This run uses the ASAP7 PDK with modified .lib files. The gates' delay, capacitance and power values were changed, so the results differ from those of the original ASAP7. The other PDK files (.lef, .gds, wire RC) are unchanged.

`src/rtl/param_fifo_wr_arbiter.sv`:
```
// Round-robin, burst-locking arbiter sharing the write port of param_fifo
// between N_REQ producers through one registered output stage tagged with a source id.
module param_fifo_wr_arbiter #(
  parameter int WIDTH      = 64,
  parameter int WRITE_SIZE = 4,
  parameter int N_REQ      = 4,
  parameter int MAX_BURST  = 4,
  parameter int ID_WIDTH   = $clog2(N_REQ)
) (
  input  logic                                        clk_i,
  input  logic                                        reset_i,
  input  logic [N_REQ-1:0]                            req_valid_i,
  output logic [N_REQ-1:0]                            req_ready_o,
  input  logic [N_REQ-1:0][WRITE_SIZE-1:0][WIDTH-1:0] req_data_i,
  output logic                                        fifo_valid_o,
  input  logic                                        fifo_ready_i,
  output logic [WRITE_SIZE-1:0][WIDTH-1:0]            fifo_data_o,
  output logic [ID_WIDTH-1:0]                         fifo_id_o,
  output logic                                        locked_o
);

  localparam int BCW = $clog2(MAX_BURST + 1);

  typedef enum logic {IDLE, LOCKED} state_e;

  state_e                          state_q, state_d;
  logic [ID_WIDTH-1:0]             lastGrant_q, lastGrant_d;
  logic [ID_WIDTH-1:0]             owner_q, owner_d;
  logic [BCW-1:0]                  beatCnt_q, beatCnt_d;
  logic [BCW-1:0]                  beatInc;

  logic [WRITE_SIZE-1:0][WIDTH-1:0] fifoData_q;
  logic [ID_WIDTH-1:0]              fifoId_q;
  logic                             fifoValid_q;

  logic                canLoad;
  logic                drain;
  logic                selFound;
  logic [ID_WIDTH-1:0] selIdx;
  logic                accept;
  logic [ID_WIDTH-1:0] acceptIdx;

  assign canLoad = !fifoValid_q | fifo_ready_i;
  assign drain   = fifoValid_q & fifo_ready_i;
  assign beatInc = beatCnt_q + BCW'(1);

  // First valid requester after the last grant, wrapping around.
  always_comb begin
    int                  cand;
    logic [ID_WIDTH-1:0] candIdx;
    selFound = 1'b0;
    selIdx   = '0;
    cand     = 0;
    candIdx  = '0;
    for (int i = 1; i <= N_REQ; i++) begin
      cand = int'(lastGrant_q) + i;
      if (cand >= N_REQ) cand = cand - N_REQ;
      candIdx = ID_WIDTH'(cand);
      if (!selFound && req_valid_i[candIdx]) begin
        selFound = 1'b1;
        selIdx   = candIdx;
      end
    end
  end

  always_ff @(posedge clk_i) begin
    if (reset_i) begin
      state_q     <= IDLE;
      lastGrant_q <= ID_WIDTH'(N_REQ - 1);
      owner_q     <= '0;
      beatCnt_q   <= '0;
    end else begin
      state_q     <= state_d;
      lastGrant_q <= lastGrant_d;
      owner_q     <= owner_d;
      beatCnt_q   <= beatCnt_d;
    end
  end

  always_comb begin
    state_d     = state_q;
    lastGrant_d = lastGrant_q;
    owner_d     = owner_q;
    beatCnt_d   = beatCnt_q;
    accept      = 1'b0;
    acceptIdx   = owner_q;
    unique case (state_q)
      IDLE: begin
        if (selFound && canLoad) begin
          accept    = 1'b1;
          acceptIdx = selIdx;
          owner_d   = selIdx;
          beatCnt_d = BCW'(1);
          if (MAX_BURST == 1) lastGrant_d = selIdx;
          else                state_d     = LOCKED;
        end
      end
      LOCKED: begin
        // The lock survives backpressure; only a dropped owner valid releases early.
        if (req_valid_i[owner_q]) begin
          if (canLoad) begin
            accept    = 1'b1;
            beatCnt_d = beatInc;
            if (beatInc == BCW'(MAX_BURST)) begin
              state_d     = IDLE;
              lastGrant_d = owner_q;
            end
          end
        end else begin
          state_d     = IDLE;
          lastGrant_d = owner_q;
        end
      end
      default: state_d = IDLE;
    endcase
    if (reset_i) accept = 1'b0;
  end

  always_comb begin
    req_ready_o = '0;
    if (accept) req_ready_o[acceptIdx] = 1'b1;
    locked_o = (state_q == LOCKED);
  end

  // A load and a drain can happen in the same cycle, keeping one beat per clock.
  always_ff @(posedge clk_i) begin
    if (reset_i) begin
      fifoValid_q <= 1'b0;
      fifoData_q  <= '0;
      fifoId_q    <= '0;
    end else if (accept) begin
      fifoValid_q <= 1'b1;
      fifoData_q  <= req_data_i[acceptIdx];
      fifoId_q    <= acceptIdx;
    end else if (drain) begin
      fifoValid_q <= 1'b0;
    end
  end

  assign fifo_valid_o = fifoValid_q;
  assign fifo_data_o  = fifoData_q;
  assign fifo_id_o    = fifoId_q;

endmodule

```
`config.mk`:
```
export PLATFORM = asap7
export DESIGN_NAME = param_fifo_wr_arbiter
export DESIGN_NICKNAME = d
export VERILOG_FILES = /design/src/rtl/param_fifo_wr_arbiter.sv
export SDC_FILE = /design/constraint.sdc
export NUM_CORES = 1
export LEC_CHECK = 0
export ABC_CLOCK_PERIOD_IN_PS = 205
export BC_NLDM_LIB_FILES = /design/modified/asap7sc7p5t_AO_RVT_FF_nldm_211120.lib /design/modified/asap7sc7p5t_INVBUF_RVT_FF_nldm_220122.lib /design/modified/asap7sc7p5t_OA_RVT_FF_nldm_211120.lib /design/modified/asap7sc7p5t_SIMPLE_RVT_FF_nldm_211120.lib /design/modified/asap7sc7p5t_SEQ_RVT_FF_nldm_220123.lib
export BUFFER_PORTS_ARGS = -buffer_cell BUFx2_ASAP7_75t_R
export CAP_MARGIN = 20
export CORE_AREA = 1.2 1.2 43.6 43.8
export CORNER = BC
export CTS_CLUSTER_SIZE = 8
export DETAILED_ROUTE_END_ITERATION = 10
export DIE_AREA = 0 0 44.8 45
export SYNTH_ARGS = -nofsm -noshare
export SYNTH_HDL_FRONTEND = slang
export SYNTH_SLANG_ARGS = --single-unit
```
`constraint.sdc`:
```
# times in ps, capacitances in fF
create_clock -name clk_i -period 205 [get_ports clk_i]
set_input_delay 20.5 -clock clk_i [delete_from_list [all_inputs] [get_ports clk_i]]
set_output_delay 20.5 -clock clk_i [all_outputs]
set_load 1 [all_outputs]
```
`asap7_excerpts/config.mk`:
```
# From asap7/config.mk (excerpt)
# A value set with ?= is a default, which the design's own settings replace.
export DONT_USE_CELLS          = *x1p*_ASAP7* *xp*_ASAP7*
export DONT_USE_CELLS          += SDF* ICG*
export IO_PLACER_H             ?= M4
export IO_PLACER_V             ?= M5
export PLACE_DENSITY ?= 0.60
export MIN_ROUTING_LAYER       ?= M2
export MIN_CLK_ROUTING_LAYER   ?= M4
export MAX_ROUTING_LAYER       ?= M7
```
`asap7_excerpts/tech.lef`:
```
# From asap7/lef/asap7_tech_1x_201209.lef (excerpt)
LAYER M2
  TYPE ROUTING ;
  DIRECTION HORIZONTAL ;
  WIDTH 0.018 ;
  PITCH 0.045 0.036 ;
END M2
LAYER M3
  TYPE ROUTING ;
  DIRECTION VERTICAL ;
  PITCH 0.036 ;
  WIDTH 0.018 ;
END M3
LAYER M4
  TYPE ROUTING ;
  DIRECTION HORIZONTAL ;
  PITCH 0.048 ;
  WIDTH 0.024 ;
END M4
LAYER M5
  TYPE ROUTING ;
  DIRECTION VERTICAL ;
  PITCH 0.048 ;
  WIDTH 0.024 ;
END M5
LAYER M6
  TYPE ROUTING ;
  DIRECTION HORIZONTAL ;
  PITCH 0.064 ;
  WIDTH 0.032 ;
END M6
LAYER M7
  TYPE ROUTING ;
  DIRECTION VERTICAL ;
  PITCH 0.064 ;
  WIDTH 0.032 ;
  TYPE ROUTING ;
  DIRECTION VERTICAL ;
END M7
# From asap7/lef/asap7sc7p5t_28_R_1x_220121a.lef (excerpt)
SITE asap7sc7p5t
  CLASS CORE ;
  SIZE 0.054 BY 0.270 ;
END asap7sc7p5t
```
`asap7_excerpts/setRC.tcl`:
```
# From asap7/setRC.tcl (excerpt)
# kohm/um and fF/um, for estimates until the routed wires are extracted.
set_layer_rc -layer M2 -resistance 4.62311E-02 -capacitance 1.84542E-01
set_layer_rc -layer M3 -resistance 3.63251E-02 -capacitance 1.53955E-01
set_layer_rc -layer M4 -resistance 2.03083E-02 -capacitance 1.89434E-01
set_layer_rc -layer M5 -resistance 1.93005E-02 -capacitance 1.71593E-01
set_layer_rc -layer M6 -resistance 1.18619E-02 -capacitance 1.76146E-01
set_layer_rc -layer M7 -resistance 1.25311E-02 -capacitance 1.47030E-01
set_wire_rc -signal -resistance 3.23151E-02 -capacitance 1.73323E-01
set_wire_rc -clock -resistance 5.13971E-02 -capacitance 1.44549E-01
```
`asap7_excerpts/modified/cells.lib`:
```
/* modified .lib: these are not the original PDK's values */
/* An excerpt, not the whole library; the values are the modified ones that the flow read. Cells:
   for some kinds of gate, the type with the most total area after synthesis of the first run. Some
   cells of the worst setup path after synthesis of the first run are included. Delay tables are
   given for some arcs of that path, cut to the rows and columns near its slews and loads. Where
   several tables fit an arc's edges, the slowest sets its delay; tables that set no delay on this
   path are left out. The other tables are samples, cut to their first index points. All files have
   the units and conditions of the first. Everything else is left out. */
/* /design/modified/asap7sc7p5t_AO_RVT_FF_nldm_211120.lib (modified) */
library (asap7sc7p5t_AO_RVT_FF_nldm_211120) {
  delay_model : table_lookup;
  capacitive_load_unit (1,ff);
  leakage_power_unit : "1pW";
  time_unit : "1ps";
  voltage_unit : "1V";
  nom_voltage : 0.77;
  lu_table_template (delay_template_7x7_x1) {
    variable_1 : input_net_transition;
    variable_2 : total_output_net_capacitance;
  }
  power_lut_template (power_template_7x7_x1) {
    variable_1 : input_transition_time;
    variable_2 : total_output_net_capacitance;
  }
  cell (AO222x2_ASAP7_75t_R) {
    area : 0.17496;
    leakage_power () {
      value : 240.026;
    }
    pin (Y) {
      direction : output;
      function : "(A1 * A2) + (B1 * B2) + (C1 * C2)";
      internal_power () {
        related_pin : "C2";
        when : "(!A1 * !A2 * !B1 * !B2 * C1)";
        rise_power (power_template_7x7_x1) {
          index_1 ("5, 10");
          index_2 ("1.44, 2.88");
          values ( \
            "0.156491, 0.16226", \
            "0.153187, 0.158854" \
          );
        }
      }
    }
    pin (A1) {
      direction : input;
      capacitance : 0.642609;
    }
    pin (A2) {
      direction : input;
      capacitance : 0.606769;
    }
    pin (B1) {
      direction : input;
      capacitance : 0.638582;
    }
    pin (B2) {
      direction : input;
      capacitance : 0.589849;
    }
    pin (C1) {
      direction : input;
      capacitance : 0.684981;
    }
    pin (C2) {
      direction : input;
      capacitance : 0.639821;
    }
  }
  cell (AO32x1_ASAP7_75t_R) {
    area : 0.11664;
    pin (Y) {
      direction : output;
      function : "(A1 * A2 * A3) + (B1 * B2)";
      timing () {
        related_pin : "A2";
        timing_sense : positive_unate;
        timing_type : combinational;
        when : "(A1 * A3 * B1 * !B2)";
        cell_fall (delay_template_7x7_x1) {
          index_1 ("10, 20");
          index_2 ("0.72, 1.44, 2.88");
          values ( \
            "21.6107, 24.0774, 28.2078", \
            "23.9303, 26.3899, 30.4913" \
          );
        }
      }
    }
    pin (A1) {
      direction : input;
      capacitance : 0.58373;
    }
    pin (A2) {
      direction : input;
      capacitance : 0.493224;
    }
    pin (A3) {
      direction : input;
      capacitance : 0.54332;
    }
    pin (B1) {
      direction : input;
      capacitance : 0.510204;
    }
    pin (B2) {
      direction : input;
      capacitance : 0.465243;
    }
  }
}
/* /design/modified/asap7sc7p5t_INVBUF_RVT_FF_nldm_220122.lib (modified) */
library (asap7sc7p5t_INVBUF_RVT_FF_nldm_211120) {
  lu_table_template (delay_template_7x7_x1) {
    variable_1 : input_net_transition;
    variable_2 : total_output_net_capacitance;
  }
  cell (BUFx2_ASAP7_75t_R) {
    area : 0.0729;
    leakage_power () {
      value : 119.161;
    }
    pin (Y) {
      direction : output;
      function : "A";
    }
    pin (A) {
      direction : input;
      capacitance : 0.594353;
    }
  }
  cell (BUFx6f_ASAP7_75t_R) {
    area : 0.1458;
    pin (Y) {
      direction : output;
      function : "A";
      timing () {
        related_pin : "A";
        timing_sense : positive_unate;
        timing_type : combinational;
        cell_fall (delay_template_7x7_x1) {
          index_1 ("5, 10, 20");
          index_2 ("5.76, 11.52");
          values ( \
            "8.64045, 10.4219", \
            "9.73967, 11.5343", \
            "11.7551, 13.5168" \
          );
        }
      }
    }
    pin (A) {
      direction : input;
      capacitance : 1.37315;
    }
  }
  cell (INVx1_ASAP7_75t_R) {
    area : 0.04374;
    leakage_power () {
      value : 42.7272;
    }
    pin (Y) {
      direction : output;
      function : "!A";
      timing () {
        related_pin : "A";
        timing_sense : negative_unate;
        timing_type : combinational;
        cell_rise (delay_template_7x7_x1) {
          index_1 ("5, 10");
          index_2 ("0.72, 1.44, 2.88");
          values ( \
            "3.24328, 4.47649, 6.89132", \
            "4.16623, 5.52662, 7.93057" \
          );
        }
      }
    }
    pin (A) {
      direction : input;
      capacitance : 0.683716;
    }
  }
}
/* /design/modified/asap7sc7p5t_OA_RVT_FF_nldm_211120.lib (modified) */
library (asap7sc7p5t_OA_RVT_FF_nldm_211120) {
  lu_table_template (delay_template_7x7_x1) {
    variable_1 : input_net_transition;
    variable_2 : total_output_net_capacitance;
  }
  cell (OA21x2_ASAP7_75t_R) {
    area : 0.10206;
    leakage_power () {
      value : 269.936;
    }
    pin (Y) {
      direction : output;
      function : "(A1 * B) + (A2 * B)";
    }
    pin (A1) {
      direction : input;
      capacitance : 0.908985;
    }
    pin (A2) {
      direction : input;
      capacitance : 0.95328;
    }
    pin (B) {
      direction : input;
      capacitance : 0.935392;
    }
  }
  cell (OA31x2_ASAP7_75t_R) {
    area : 0.2187;
    pin (Y) {
      direction : output;
      function : "(A1 * B1) + (A2 * B1) + (A3 * B1)";
      timing () {
        related_pin : "A2";
        timing_sense : positive_unate;
        timing_type : combinational;
        cell_fall (delay_template_7x7_x1) {
          index_1 ("5, 10");
          index_2 ("1.44, 2.88");
          values ( \
            "17.9281, 20.6106", \
            "19.1212, 21.7942" \
          );
        }
      }
    }
    pin (A1) {
      direction : input;
      capacitance : 1.43598;
    }
    pin (A2) {
      direction : input;
      capacitance : 1.44231;
    }
    pin (A3) {
      direction : input;
      capacitance : 1.70327;
    }
    pin (B1) {
      direction : input;
      capacitance : 0.817561;
    }
  }
}
/* /design/modified/asap7sc7p5t_SIMPLE_RVT_FF_nldm_211120.lib (modified) */
library (asap7sc7p5t_SIMPLE_RVT_FF_nldm_250407) {
  lu_table_template (delay_template_7x7) {
    variable_1 : input_net_transition;
    variable_2 : total_output_net_capacitance;
  }
  power_lut_template (power_template_7x7) {
    variable_1 : input_transition_time;
    variable_2 : total_output_net_capacitance;
  }
  cell (AND2x4_ASAP7_75t_R) {
    area : 0.1458;
    pin (Y) {
      direction : output;
      function : "(A * B)";
      timing () {
        related_pin : "A";
        timing_sense : positive_unate;
        timing_type : combinational;
        cell_fall (delay_template_7x7) {
          index_1 ("10, 20, 40");
          index_2 ("2.88, 5.76");
          values ( \
            "14.3734, 16.3818", \
            "17.3463, 19.3531", \
            "21.9466, 24.0453" \
          );
        }
      }
    }
    pin (A) {
      direction : input;
      capacitance : 1.41036;
    }
    pin (B) {
      direction : input;
      capacitance : 1.35912;
    }
  }
  cell (AND3x1_ASAP7_75t_R) {
    area : 0.08748;
    cell_leakage_power : 154.758;
    leakage_power () {
      value : 154.758;
    }
    pin (Y) {
      direction : output;
      function : "(A * B * C)";
      internal_power () {
        related_pin : "C";
        rise_power (power_template_7x7) {
          index_1 ("5, 10");
          index_2 ("0.72, 1.44");
          values ( \
            "0.340397, 0.349641", \
            "0.33036, 0.339504" \
          );
        }
      }
    }
    pin (A) {
      direction : input;
      capacitance : 0.816653;
    }
    pin (B) {
      direction : input;
      capacitance : 0.765559;
    }
    pin (C) {
      direction : input;
      capacitance : 0.806771;
    }
  }
  cell (NAND2x1_ASAP7_75t_R) {
    area : 0.08748;
    cell_leakage_power : 138.013;
    leakage_power () {
      value : 138.013;
    }
    pin (Y) {
      direction : output;
      function : "(!A) + (!B)";
      timing () {
        related_pin : "A";
        timing_sense : negative_unate;
        timing_type : combinational;
        cell_rise (delay_template_7x7) {
          index_1 ("5, 10");
          index_2 ("0.72, 1.44, 2.88");
          values ( \
            "4.80806, 6.04946, 8.46257", \
            "5.82427, 7.07308, 9.50262" \
          );
        }
      }
    }
    pin (A) {
      direction : input;
      capacitance : 1.06819;
    }
    pin (B) {
      direction : input;
      capacitance : 1.06974;
    }
  }
  cell (NOR2x1_ASAP7_75t_R) {
    area : 0.08748;
    cell_leakage_power : 89.9109;
    leakage_power () {
      value : 89.9109;
    }
    pin (Y) {
      direction : output;
      function : "(!A * !B)";
      timing () {
        related_pin : "A";
        timing_sense : negative_unate;
        timing_type : combinational;
        cell_rise (delay_template_7x7) {
          index_1 ("5, 10");
          index_2 ("0.72, 1.44, 2.88");
          values ( \
            "4.66781, 5.96741, 8.50925", \
            "5.50625, 6.84733, 9.40188" \
          );
        }
      }
    }
    pin (A) {
      direction : input;
      capacitance : 1.22017;
    }
    pin (B) {
      direction : input;
      capacitance : 1.23669;
    }
  }
  cell (OR2x2_ASAP7_75t_R) {
    area : 0.08748;
    pin (Y) {
      direction : output;
      function : "(A) + (B)";
      timing () {
        related_pin : "B";
        timing_sense : positive_unate;
        timing_type : combinational;
        cell_fall (delay_template_7x7) {
          index_1 ("20, 40");
          index_2 ("1.44, 2.88, 5.76");
          values ( \
            "11.8246, 13.2142, 15.5563", \
            "14.4528, 15.8931, 18.2782" \
          );
        }
      }
    }
    pin (A) {
      direction : input;
      capacitance : 0.746355;
    }
    pin (B) {
      direction : input;
      capacitance : 0.743655;
    }
  }
  cell (OR3x1_ASAP7_75t_R) {
    area : 0.08748;
    cell_leakage_power : 128.14;
    leakage_power () {
      value : 128.14;
    }
    pin (Y) {
      direction : output;
      function : "(A) + (B) + (C)";
    }
    pin (A) {
      direction : input;
      capacitance : 0.849804;
    }
    pin (B) {
      direction : input;
      capacitance : 0.797143;
    }
    pin (C) {
      direction : input;
      capacitance : 0.840148;
    }
  }
}
/* /design/modified/asap7sc7p5t_SEQ_RVT_FF_nldm_220123.lib (modified) */
library (asap7sc7p5t_SEQ_RVT_FF_nldm_220123) {
  lu_table_template (delay_template_7x7) {
    variable_1 : input_net_transition;
    variable_2 : total_output_net_capacitance;
  }
  power_lut_template (passive_power_template_7x1) {
    variable_1 : input_transition_time;
  }
  cell (DFFHQNx1_ASAP7_75t_R) {
    area : 0.2916;
    leakage_power () {
      value : 218.512;
    }
    pin (QN) {
      direction : output;
      function : "IQN";
      timing () {
        related_pin : "CLK";
        timing_sense : non_unate;
        timing_type : rising_edge;
        cell_fall (delay_template_7x7) {
          index_1 ("5, 10, 20");
          index_2 ("2.88, 5.76, 11.52");
          values ( \
            "25.7706, 31.2638, 40.4259", \
            "26.7189, 32.2115, 41.3645", \
            "28.399, 33.8934, 43.0652" \
          );
        }
      }
    }
    pin (CLK) {
      direction : input;
      capacitance : 0.626412;
      internal_power () {
        when : "(!D * !QN)";
        fall_power (passive_power_template_7x1) {
          index_1 ("5, 10");
          values ( \
            "0.540154, 0.535794" \
          );
        }
      }
    }
    pin (D) {
      direction : input;
      capacitance : 0.74562;
    }
    ff (IQN,IQNN) {
      clocked_on : "CLK";
      next_state : "!D";
    }
  }
}
```
Results with the modified .lib:
Word-level counts from Yosys, hierarchy flattened
Index checks and enable logic that the tools add are counted.
{"block": "op_classes", "add_sub_neg": 9, "order_cmp": 11, "n_eq_ne": 6, "mux": 47, "bitwise": 3, "n_reduce_logical": 12}
{"cell": "256-bit binary-select mux with 2-bit select", "count": 1}
{"cell": "256-bit two-way mux", "count": 1}
{"cell": "2-bit two-way mux", "count": 13}
{"cell": "1-bit two-way mux", "count": 19}
{"cell": "2-bit by 3-bit less-than comparator with 1-bit output, second input constant", "count": 6}
{"cell": "1-bit binary-select mux with 2-bit select", "count": 5}
{"cell": "3-bit greater-or-equal comparator, second input constant", "count": 3}
{"cell": "3-bit two-way mux", "count": 3}
{"cell": "2-bit by 1-bit subtractor with 2-bit output, second input constant", "count": 4}
{"cell": "2-bit by 2-bit adder with 3-bit output, second input constant", "count": 2}
{"cell": "2-bit by 1-bit != test with 1-bit output, second input constant", "count": 3}
{"cell": "3-bit case mux with 2 select lines", "count": 1}
{"cell": "3-bit AND reduction", "count": 2}
{"cell": "1-bit logical AND", "count": 5}
{"cell": "2-bit by 3-bit adder with 4-bit output, second input constant", "count": 1}
{"cell": "4-bit by 3-bit greater-or-equal comparator with 1-bit output, second input constant", "count": 1}
{"cell": "1-bit zero test", "count": 4}
{"cell": "4-bit two-way mux", "count": 1}
{"cell": "2-bit != test, second input constant", "count": 2}
{"cell": "1-bit case mux with 2 select lines", "count": 2}
{"cell": "2-bit by 1-bit adder with 3-bit output, second input constant", "count": 1}
{"cell": "3-bit by 1-bit adder with 3-bit output, second input constant", "count": 1}
{"cell": "3-bit equality test, second input constant", "count": 1}
{"cell": "1-bit demux with 2-bit select", "count": 1}
{"cell": "other kinds (5)", "count": 5}
{"block": "totals", "reg_bits": 267, "input_bits": 1031, "output_inout_bits": 264, "word_cells": 98}

Depth between registers and ports, before layout
Gate-level depths: netlist of the first run.
{"block": "depth", "depth_word": 23, "ltp_mapped": 11, "depth_no_buf": 6}

Least setup slack after synthesis of the first run
OpenSTA, ideal clock, no wires.
{"block": "synth_path", "path_kind": "register -> register", "start": "register lastGrant_q[0]", "end": "register fifoData_q, in the netlist fifo_data_o[129]", "setup_time_ps": 6.5, "arrival_time_ps": 180.4, "required_ps": 198.5, "setup_slack_ps": 18.1, "path_stages_with_launch": 10, "n_path_buf": 3, "period_less_slack_ps": 186.9, "path_cell_list": "DFFHQNx1 OR2x2 AO21x1 AO32x1 BUFx3 OA31x2 AND2x4 BUFx6f BUFx6f AO222x2"}
{"block": "synth_between", "elab_chain_len": 20, "elab_cells_between_ends": 46, "cone_classes": "8 x add/sub; 4 x order compare; 27 x mux; 7 x reduce/logical"}
{"element": "from (decl)", "line": "27", "text": "logic [ID_WIDTH-1:0] lastGrant_q, lastGrant_d;"}
{"element": "from (signal assigned)", "line": "69", "text": "lastGrant_q <= ID_WIDTH'(N_REQ - 1);"}
{"element": "from (signal assigned)", "line": "74", "text": "lastGrant_q <= lastGrant_d;"}
{"element": "2-bit by 1-bit adder with 3-bit output", "line": "56", "text": "cand = int'(lastGrant_q) + i;"}
{"element": "3-bit greater-or-equal comparator / 2-bit by 1-bit subtractor with 2-bit output (equally long branches)", "line": "57", "text": "if (cand >= N_REQ) cand = cand - N_REQ;"}
{"element": "2-bit two-way mux", "line": "57"}
{"element": "1-bit binary-select mux with 2-bit select", "line": "59", "text": "if (!selFound && req_valid_i[candIdx]) begin"}
{"element": "1-bit two-way mux (not written as such)", "line": "59"}
{"element": "1-bit two-way mux", "line": "59"}
{"element": "1-bit zero test", "line": "59"}
{"element": "1-bit logical AND", "line": "59"}
{"element": "(+4 left out)"}
{"element": "1-bit zero test", "line": "59"}
{"element": "1-bit logical AND", "line": "59"}
{"element": "1-bit two-way mux", "line": "59"}
{"element": "1-bit logical AND", "line": "89", "text": "if (selFound && canLoad) begin"}
{"element": "2-bit two-way mux"}
{"element": "2-bit two-way mux", "line": "87", "text": "unique case (state_q)"}
{"element": "256-bit binary-select mux with 2-bit select", "line": "133", "text": "fifoData_q <= req_data_i[acceptIdx];"}
{"element": "256-bit two-way mux (not written as such)", "line": "133"}
{"element": "to (signal assigned)", "line": "133"}
{"element": "to (decl)", "line": "32", "text": "logic [WRITE_SIZE-1:0][WIDTH-1:0] fifoData_q;"}
Parallel ways exist; a longest one is shown, timed or not. The select of a mux whose other input is x is not followed.
A chain may end at the register's enable or synchronous reset.

Worst setup path after layout of the first run
{"block": "layout_path", "start": "register lastGrant_q[0]", "end": "output port req_ready_o[3]"}
{"block": "layout_between", "elab_chain_len": 23, "elab_cells_between_ends": 50, "cone_classes": "8 x add/sub; 6 x order compare; 28 x mux; 8 x reduce/logical"}
{"element": "2-bit by 1-bit adder with 3-bit output", "line": "56"}
{"element": "3-bit greater-or-equal comparator / 2-bit by 1-bit subtractor with 2-bit output (equally long branches)", "line": "57"}
{"element": "2-bit two-way mux", "line": "57"}
{"element": "1-bit binary-select mux with 2-bit select", "line": "59"}
{"element": "1-bit two-way mux (not written as such)", "line": "59"}
{"element": "1-bit two-way mux", "line": "59"}
{"element": "1-bit zero test", "line": "59"}
{"element": "1-bit logical AND", "line": "59"}
{"element": "(+7 left out)"}
{"element": "1-bit logical AND", "line": "89"}
{"element": "2-bit two-way mux"}
{"element": "2-bit two-way mux", "line": "87"}
{"element": "2-bit by 3-bit less-than comparator with 1-bit output (not written as such) / 2-bit by 1-bit greater-or-equal comparator with 1-bit output (equally long branches)", "line": "121", "text": "if (accept) req_ready_o[acceptIdx] = 1'b1;"}
{"element": "1-bit logical AND (not written as such)", "line": "121"}
{"element": "1-bit two-way mux (not written as such)", "line": "121"}
{"element": "1-bit demux with 2-bit select", "line": "121"}
{"element": "4-bit two-way mux (*)", "line": "121"}
{"element": "to (decl)", "line": "13", "text": "output logic [N_REQ-1:0] req_ready_o,"}
Mark *: on every way between the ends. The rest lies on a longest branch, timed or not. The select of a mux whose other input is x is not followed.

The excerpt's cells in the synthesized netlist of the first run
{"cell_type": "DFFHQNx1", "count": 267, "total_area_um2": 77.857}
{"cell_type": "AND3x1", "count": 765, "total_area_um2": 66.922}
{"cell_type": "AO222x2", "count": 256, "total_area_um2": 44.790}
{"cell_type": "BUFx2", "count": 437, "total_area_um2": 31.857}
{"cell_type": "OR3x1", "count": 252, "total_area_um2": 22.045}
{"cell_type": "INVx1", "count": 269, "total_area_um2": 11.766}
{"cell_type": "BUFx6f", "count": 9, "total_area_um2": 1.312}
{"cell_type": "OA21x2", "count": 6, "total_area_um2": 0.612}
{"cell_type": "AND2x4", "count": 4, "total_area_um2": 0.583}
{"cell_type": "NOR2x1", "count": 6, "total_area_um2": 0.525}
{"cell_type": "OA31x2", "count": 2, "total_area_um2": 0.437}
{"cell_type": "NAND2x1", "count": 4, "total_area_um2": 0.350}
{"cell_type": "OR2x2", "count": 2, "total_area_um2": 0.175}
{"cell_type": "AO32x1", "count": 1, "total_area_um2": 0.117}
{"cell_type": "types not in the excerpt (19)", "count": 1328, "total_area_um2": 135.623}
{"cell_type": "all cells", "count": 3608, "total_area_um2": 394.972}

Slew, load and delay along the worst setup path after synthesis of the first run
OpenSTA, ideal clock, no wires.
{"block": "synth_launch", "path_kind": "register -> register", "launch_clock_arrival_ps": 0.0}
{"cell_type": "DFFHQNx1", "pins": "CLK->QN", "edge_in_out": "rise->fall", "in_slew_ps": 0.0, "fanout": 7, "load_cap_fF": 5.32, "cell_delay_ps": 29.5}
{"cell_type": "OR2x2", "pins": "B->Y", "edge_in_out": "fall->fall", "in_slew_ps": 22.4, "fanout": 2, "load_cap_fF": 1.51, "cell_delay_ps": 12.2}
{"cell_type": "AO21x1", "pins": "B->Y", "edge_in_out": "fall->fall", "in_slew_ps": 4.8, "fanout": 2, "load_cap_fF": 1.65, "cell_delay_ps": 17.9}
{"cell_type": "AO32x1", "pins": "A2->Y", "edge_in_out": "fall->fall", "in_slew_ps": 11.6, "fanout": 1, "load_cap_fF": 0.71, "cell_delay_ps": 22.0}
{"cell_type": "BUFx3", "pins": "A->Y", "edge_in_out": "fall->fall", "in_slew_ps": 8.8, "fanout": 6, "load_cap_fF": 4.41, "cell_delay_ps": 10.7}
{"cell_type": "OA31x2", "pins": "A2->Y", "edge_in_out": "fall->fall", "in_slew_ps": 6.9, "fanout": 3, "load_cap_fF": 2.85, "cell_delay_ps": 21.0}
{"cell_type": "AND2x4", "pins": "A->Y", "edge_in_out": "fall->fall", "in_slew_ps": 14.1, "fanout": 8, "load_cap_fF": 5.53, "cell_delay_ps": 17.4}
{"cell_type": "BUFx6f", "pins": "A->Y", "edge_in_out": "fall->fall", "in_slew_ps": 9.4, "fanout": 10, "load_cap_fF": 10.57, "cell_delay_ps": 11.1}
{"cell_type": "BUFx6f", "pins": "A->Y", "edge_in_out": "fall->fall", "in_slew_ps": 8.0, "fanout": 10, "load_cap_fF": 5.89, "cell_delay_ps": 9.4}
{"cell_type": "AO222x2", "pins": "B2->Y", "edge_in_out": "fall->fall", "in_slew_ps": 5.5, "fanout": 1, "load_cap_fF": 0.74, "cell_delay_ps": 29.3}
{"block": "synth_capture", "arrival_time_ps": 180.4, "required_ps": 198.5, "setup_slack_ps": 18.1}

Results with the modified .lib:
==> reports/results.tsv, run 1 <==
metric	value	unit
initialDrtViolationCount	1529	
yosysMostFrequentCell	AND3x1	
wl_per_cell	3.89	µm
drtPass1Iterations	5	
cts.clk_slew.worst_paths	8	ps
finalHoldViolCount	0	
cp.arrival	210	ps
place_ws	-2.49	ps
wl	23.0	mm
required	185	ps
ys.flop_type	DFFHQNx1	
fin_worst_skew	5.64	ps
layout_setup_ws	-25.5	ps
io_pins	1295	
clock_sinks	267	
cts_tree	done	
syn_area_per_cell	0.109	µm²
coreArea	1790	µm²
rsz0062_at_grt	yes	
clock_latency	50	ps
vias	49710	
die_y	45	µm
cts_root_buffer	BUFx8	
vias_per_cell	8.41	
drc	0	
final_max_slew_viol_count	0	
ys.warnings.count	1	
maxCapViolCount	0	
die_w	44.8	µm
synthArstFlopShare	0	
violations	setup timing	
seq_area_frac_synth	0.197	
fmax	4.34	GHz
globalRouteOverflowTotal	0	
grt_max_degree	57	
min_period_over_period	1.12	
final_net_count	6539	
areaGrowthSynthToFinish	47.4	%
syn_inst	3608	
status	complete, but fails checks	
path_class	reg2out	
holdWs	6.89	ps
pwr_density_cell	23700	nW/µm²
placed_cells	5185	
ant_nets	0	
grt_pass1_wl	30.0	mm
slowest_stage	OA31x2	
reg2reg_from	fifo_valid_o$_SDFFE_PP0P_	
wl_m2	7.28	mm
hpwl	17.9	mm
min_from	req_data_i[522]	
htreeDepth	2	
cp_max_fo	4	
io_buffers	1294	
end_kind	output pin	
instances_no_fill	5910	
synth-seq-cells	267	
numCtsBuffers	39	
power.leakage	731	nW
worst_slew_pin_slew	177	ps
syn_area	395	µm²
groute.usage.overall	0.126	
grt_pass1_vias	42781	
diodes	0	
synth.largest_area_cell	DFFHQNx1	
synth_top_area_share	0.197	
ys_types	33	
top_layer	M7	
finalSetupViolations	240	
dieArea	2020	µm²
start_util	0.220	
clockBufferDepth	3	
num_rows	157	
fin_crit	231	ps
ir_drop	9.40	mV
synth_common_cells	AND3x1 (765), AND2x2 (504), BUFx2 (437), AO21x1 (274), INVx1 (269)	
start_kind	register	
crit_chain	BUFx3 > BUFx6f > AO22x2 > AO32x2 > OA31x2 > AND2x4 > BUFx6f > AND3x1 > BUFx3	
syn_nets	4639	
setup.worst_path.start	lastGrant_q[0]$_SDFFE_PP1P_	
synth_area_leaders	DFFHQNx1 (20%), AND3x1 (17%), AO222x2 (11%)	
layout-drive-gt1-share	0.577	
final_util	0.324	
max_slew_margin	0.448	
dr_wl_m4	4.39	mm
gp_congestion	0.675	
wl_m3	9.56	mm
hold_class	in2reg	
slowest_delay	27	ps
==> sequential cells by signal, summed over array words and instances, names as in the netlist <==
name          flops
fifo_valid_o      1
fifo_data_o     256
fifo_id_o         2
lastGrant_q       2
beatCnt_q         3
owner_q           2
locked_o          1
==> critical path, delay by kind of cell, from the launching register on <==
family | cells | cell delay [ps]
and+or+nand+nor | 2 | 30
DFF | 1 | 23
buffers and inverters | 4 | 34
AOI/OAI and AO/OA | 3 | 69
==> report_power, final <==
group | switching [mW] | internal [mW]
Clock | 1.12 | 1.36
Combinational | 4.81 | 4.09
Sequential | 0.162 | 2.23
Total | 6.09 | 7.69
==> cell usage in the layout, fill, tap and decap left out, drive strengths merged <==
| cell | Yosys | final |
|---|---|---|
| DFFHQN | 267 | 267 |
| OR4 | 2 | 2 |
| NOR2 | 6 | 6 |
| AO221 | 250 | 250 |
| OR3 | 252 | 252 |
| AO31 | 1 | 1 |
| OA31 | 2 | 2 |
| AOI21 | 1 | 1 |
| AND4 | 248 | 248 |
| BUF | 477 | 2385 |
| AO211 | 3 | 3 |
| OA211 | 4 | 4 |
| AND5 | 1 | 1 |
| AND2 | 508 | 508 |
| AO22 | 1 | 1 |
| AOI22 | 1 | 1 |
| AO21 | 274 | 274 |
| AO222 | 256 | 256 |
| AND3 | 766 | 766 |
| AO32 | 2 | 2 |
| OR2 | 2 | 2 |
| OA21 | 6 | 6 |
| NAND2 | 6 | 6 |
| INV | 270 | 271 |
| AOI211 | 2 | 2 |
==> what timing repair did <==
| action | CTS | global route |
|---|---|---|
| pin swaps | 66 | 96 |
| setup buffers | 22 | 51 |
| resized for setup | 83 | 166 |
| endpoints found under the setup margin | 62 | 253 |
| hold buffers | 583 | 0 |
| cloned | 7 | 19 |
| hold endpoints to repair | 201 | 0 |
==> layer usage <==
| layer | up-vias | track usage |
|---|---|---|
| M1 | 17494 | - |
| M2 | 25664 | 0.261 |
| M3 | 5495 | 0.226 |
| M4 | 1035 | 0.0865 |
| M5 | 16 | 0.0528 |
| M6 | 6 | 0.000274 |
| M7 | - | 0.000715 |
==> stage by stage <==
step	power, mW	area (µm²)	TNS (ps)
5_1_grt	14.2	582	-5342
3_5_place_dp	10.5	506	-33.2
4_1_cts	13.4	568	-1416
6_report	13.8	582	-3788
2_1_floorplan	8.16	395	0
3_3_place_gp	10.5	506	-17.9
==> final cells by class <==
class	instances	area (µm²)
clock buffers	49	13.0
clock inverters	1	0.102
fillers	8305	1210
inverters	270	11.8
multi-input cells	2594	273
flip-flops and latches	267	77.9
well taps	393	11.5
repair buffers	2336	195
==> logic make-up after synthesis <==
family / count (synthesis) / synth area share
compound gates: 803 / 0.275
buf+inv: 747 / 0.121
simple gates: 1791 / 0.407
flops: 267 / 0.197
==> path summary, 6_finish.rpt <==
path / endpoint / slack [ps] / cells after the start
setup / recovery: req_ready_o[3] / -26 / 9
hold / removal: fifo_data_o[10]$_SDFFE_PP0P_ / 7 / 3
setup reg to reg: fifo_data_o[213]$_SDFFE_PP0P_ / -25 / 16
hold reg to reg: fifo_id_o[1]$_SDFFE_PP0P_ / 34 / 2
Power figures use the tool's default switching activity.
==> inputs of run 2 (changes only) <==
--- a/config.mk
+++ b/config.mk
@@ -9,11 +9,11 @@
 export BC_NLDM_LIB_FILES = /design/modified/asap7sc7p5t_AO_RVT_FF_nldm_211120.lib /design/modified/asap7sc7p5t_INVBUF_RVT_FF_nldm_220122.lib /design/modified/asap7sc7p5t_OA_RVT_FF_nldm_211120.lib /design/modified/asap7sc7p5t_SIMPLE_RVT_FF_nldm_211120.lib /design/modified/asap7sc7p5t_SEQ_RVT_FF_nldm_220123.lib
 export BUFFER_PORTS_ARGS = -buffer_cell BUFx2_ASAP7_75t_R
 export CAP_MARGIN = 20
-export CORE_AREA = 1.2 1.2 43.6 43.8
+export CORE_AREA = 1 1 43.4 43.6
 export CORNER = BC
 export CTS_CLUSTER_SIZE = 8
 export DETAILED_ROUTE_END_ITERATION = 10
-export DIE_AREA = 0 0 44.8 45
+export DIE_AREA = 0 0 44.4 44.6
 export SYNTH_ARGS = -nofsm -noshare
 export SYNTH_HDL_FRONTEND = slang
 export SYNTH_SLANG_ARGS = --single-unit
Results with the modified .lib:
==> run 2 against run 1 <==
Effect of this change:
- the run still ends with setup timing unresolved
- worst hold slack improved by 0.32 ps
- sequential power hardly changed
- core utilization up 0.19 points
- design area is 0.59% higher
- via count fell by 0.16%
- first-iteration DRC count down 0.72%
- register-to-register slack got worse by 4 ps
- clock-buffer cell count fell by 2
- critical path type unchanged
==> reports/results.tsv, run 2 (synthesis gave the netlist of run 1 again) <==
metric	value	unit
status	complete, but fails checks	
violations	setup timing	
clockPowerShare	0.175	
rsz0062_at_grt	yes	
final_max_slew_viol_count	0	
gr-usage-m3	0.229	
r2r_slack	-30	ps
hpwl	17.5	mm
htreeDepth	2	
ir_drop	9.28	mV
power.leakage	739	nW
required	185	ps
layout_setup_ws	-37.3	ps
diodes	0	
groute.usage.overall	0.128	
start_kind	register	
gp_congestion	0.623	
path_class	reg2out	
cts_root_buffer	BUFx8	
vias	49631	
pwr_density_cell	24100	nW/µm²
numCtsBuffers	39	
drtPass1Iterations	5	
fmax	4.13	GHz
cts_tree	done	
grt_pass1_vias	42218	
fin_worst_skew	8.09	ps
grt_pass1_wl	29.8	mm
start_util	0.220	
grt_max_degree	56	
reg2reg_from	lastGrant_q[0]$_SDFFE_PP1P_	
ant_nets	0	
vias_per_cell	8.48	
hold_depth	3	
wl	22.8	mm
io_pins	1295	
r2r_end	fifo_data_o[241]$_SDFFE_PP0P_	
io_buffers	1294	
clockBufferDepth	3	
busiest_layer	M2	
crit_chain	BUFx3 > AO22x2 > AO32x2 > OA31x2 > AND2x6 > BUFx6f > BUFx6f > AND3x1 > BUFx3	
max_slew_margin	0.539	
p_total	14.1	mW
slowest_delay	28	ps
fin_crit	242	ps
p_sw	6.18	mW
comb_power_share	0.656	
clock_sinks	267	
seq_power_share	0.169	
worst_slew_pin_slew	148	ps
coreArea	1790	µm²
rr_worst_depth	10	
finalSetupViolations	259	
initialDrtViolationCount	1518	
placed_cells	5197	
setup.worst_path.start	lastGrant_q[0]$_SDFFE_PP1P_	
grtUsagem4	0.0871	
finalHoldViolCount	0	
areaGrowthSynthToFinish	48.3	%
dieArea	1980	µm²
maxCapViolCount	0	
drc	0	
wl_per_cell	3.90	µm
cp-endpoint	req_ready_o[3]	
layout-drive-gt1-share	0.575	
num_rows	157	
cp.arrival	222	ps
p_int	7.96	mW
sw_frac_of_total	0.437	
instances_no_fill	5850	
end_kind	output pin	
globalRouteOverflowTotal	0	
min_period_over_period	1.18	
clock_latency	53	ps
slowest_stage	DFFHQNx1	
cts.clk_slew.worst_paths	9	ps
die_w	44.4	µm
gr-usage-m2	0.260	
die_y	44.6	µm
hold_class	in2reg	
final_common_cell	BUFx2	
final_net_count	6481	
largest_register_ffs	256	
cp_max_fo	4	
mostFrequentLayoutCells	BUFx2 (1748), AND3x1 (758), AND2x2 (498)	
-- run 2: cell count changes in the layout (fill, tap and decap cells not counted), moves of 11 or more --
cell and delta:
BUFx2 -133, AND2x2 +39, AND2x4 -39, BUFx12f +38
BUFx6f +36, BUFx3 -17, AO21x1 -12, AO21x2 +12
BUFx4 +11, BUFx4f +11
-- run 2: cell type report --
cell class	count	area, µm²
fillers	8314	1210
multi-input cells	2594	271
repair buffers	2278	201
flip-flops and latches	267	77.9
clock buffers	47	12.9
inverters	270	11.8
well taps	393	11.5
clock inverters	1	0.102
-- run 2: power groups by stage --
| stage | clock, mW | sequential, mW | combinational (mW) |
|---|---|---|---|
| 6_report | 2.47 | 2.39 | 9.28 |
| 5_1_grt | 2.56 | 2.41 | 9.58 |
| 4_1_cts | 2.48 | 2.39 | 8.78 |
| 3_5_place_dp | 0 | 2.42 | 8.15 |
| 3_3_place_gp | 0 | 2.41 | 8.12 |
| 2_1_floorplan | 0 | 2.40 | 5.76 |
-- run 2: critical path, delay by kind of cell (launching register included) --
kind	cells	cell delay (ps)
simple gates	2	33
flops	1	28
buf+inv	4	34
compound gates	3	69
-- run 2: metal layers --
metal  vias to the layer above  share of wire  routed length [µm]
M2                       25653           0.31                7060
M7                           -        0.00018                   4
M5                          10          0.076                1730
M4                        1024           0.20                4480
M6                           6        0.00061                  14
M1                       17376              -                   -
M3                        5562           0.42                9520
-- run 2: what timing repair did --
action | in CTS | in global routing
pin swaps | 100 | 121
hold endpoints to repair | 183 | 0
resized for setup | 191 | 178
gates cloned | 24 | 31
setup buffers | 55 | 65
hold buffers | 452 | 0
endpoints found under the setup margin | 259 | 259
-- run 2: stage by stage --
step	TNS (ps)	hold slack (ps)	utilization	cell area, µm²	setup slack (ps)
after floorplan	0	18.6	-	395	18.1
after CTS	-4179	0.000659	0.318	570	-52.0
final	-3728	7.21	0.326	586	-37.3
after global routing	-5916	2.56	0.326	586	-49.2
after detailed placement	-2474	32.5	0.283	508	-22.9
after global placement	-2427	32.2	0.283	508	-21.9
-- run 2: worst min path at each step --
stage,start,to,slack (ps)
3_3_place_gp,reset_i,locked_o$_SDFF_PP0_,32
5_1_grt,req_data_i[563],fifo_data_o[51]$_SDFFE_PP0P_,3
6_report,req_data_i[4],fifo_data_o[4]$_SDFFE_PP0P_,7
3_5_place_dp,fifo_id_o[1]$_SDFFE_PP0P_,fifo_id_o[1]$_SDFFE_PP0P_,33
2_1_floorplan,reset_i,locked_o$_SDFF_PP0_,19
4_1_cts,req_data_i[236],fifo_data_o[236]$_SDFFE_PP0P_,0.0007
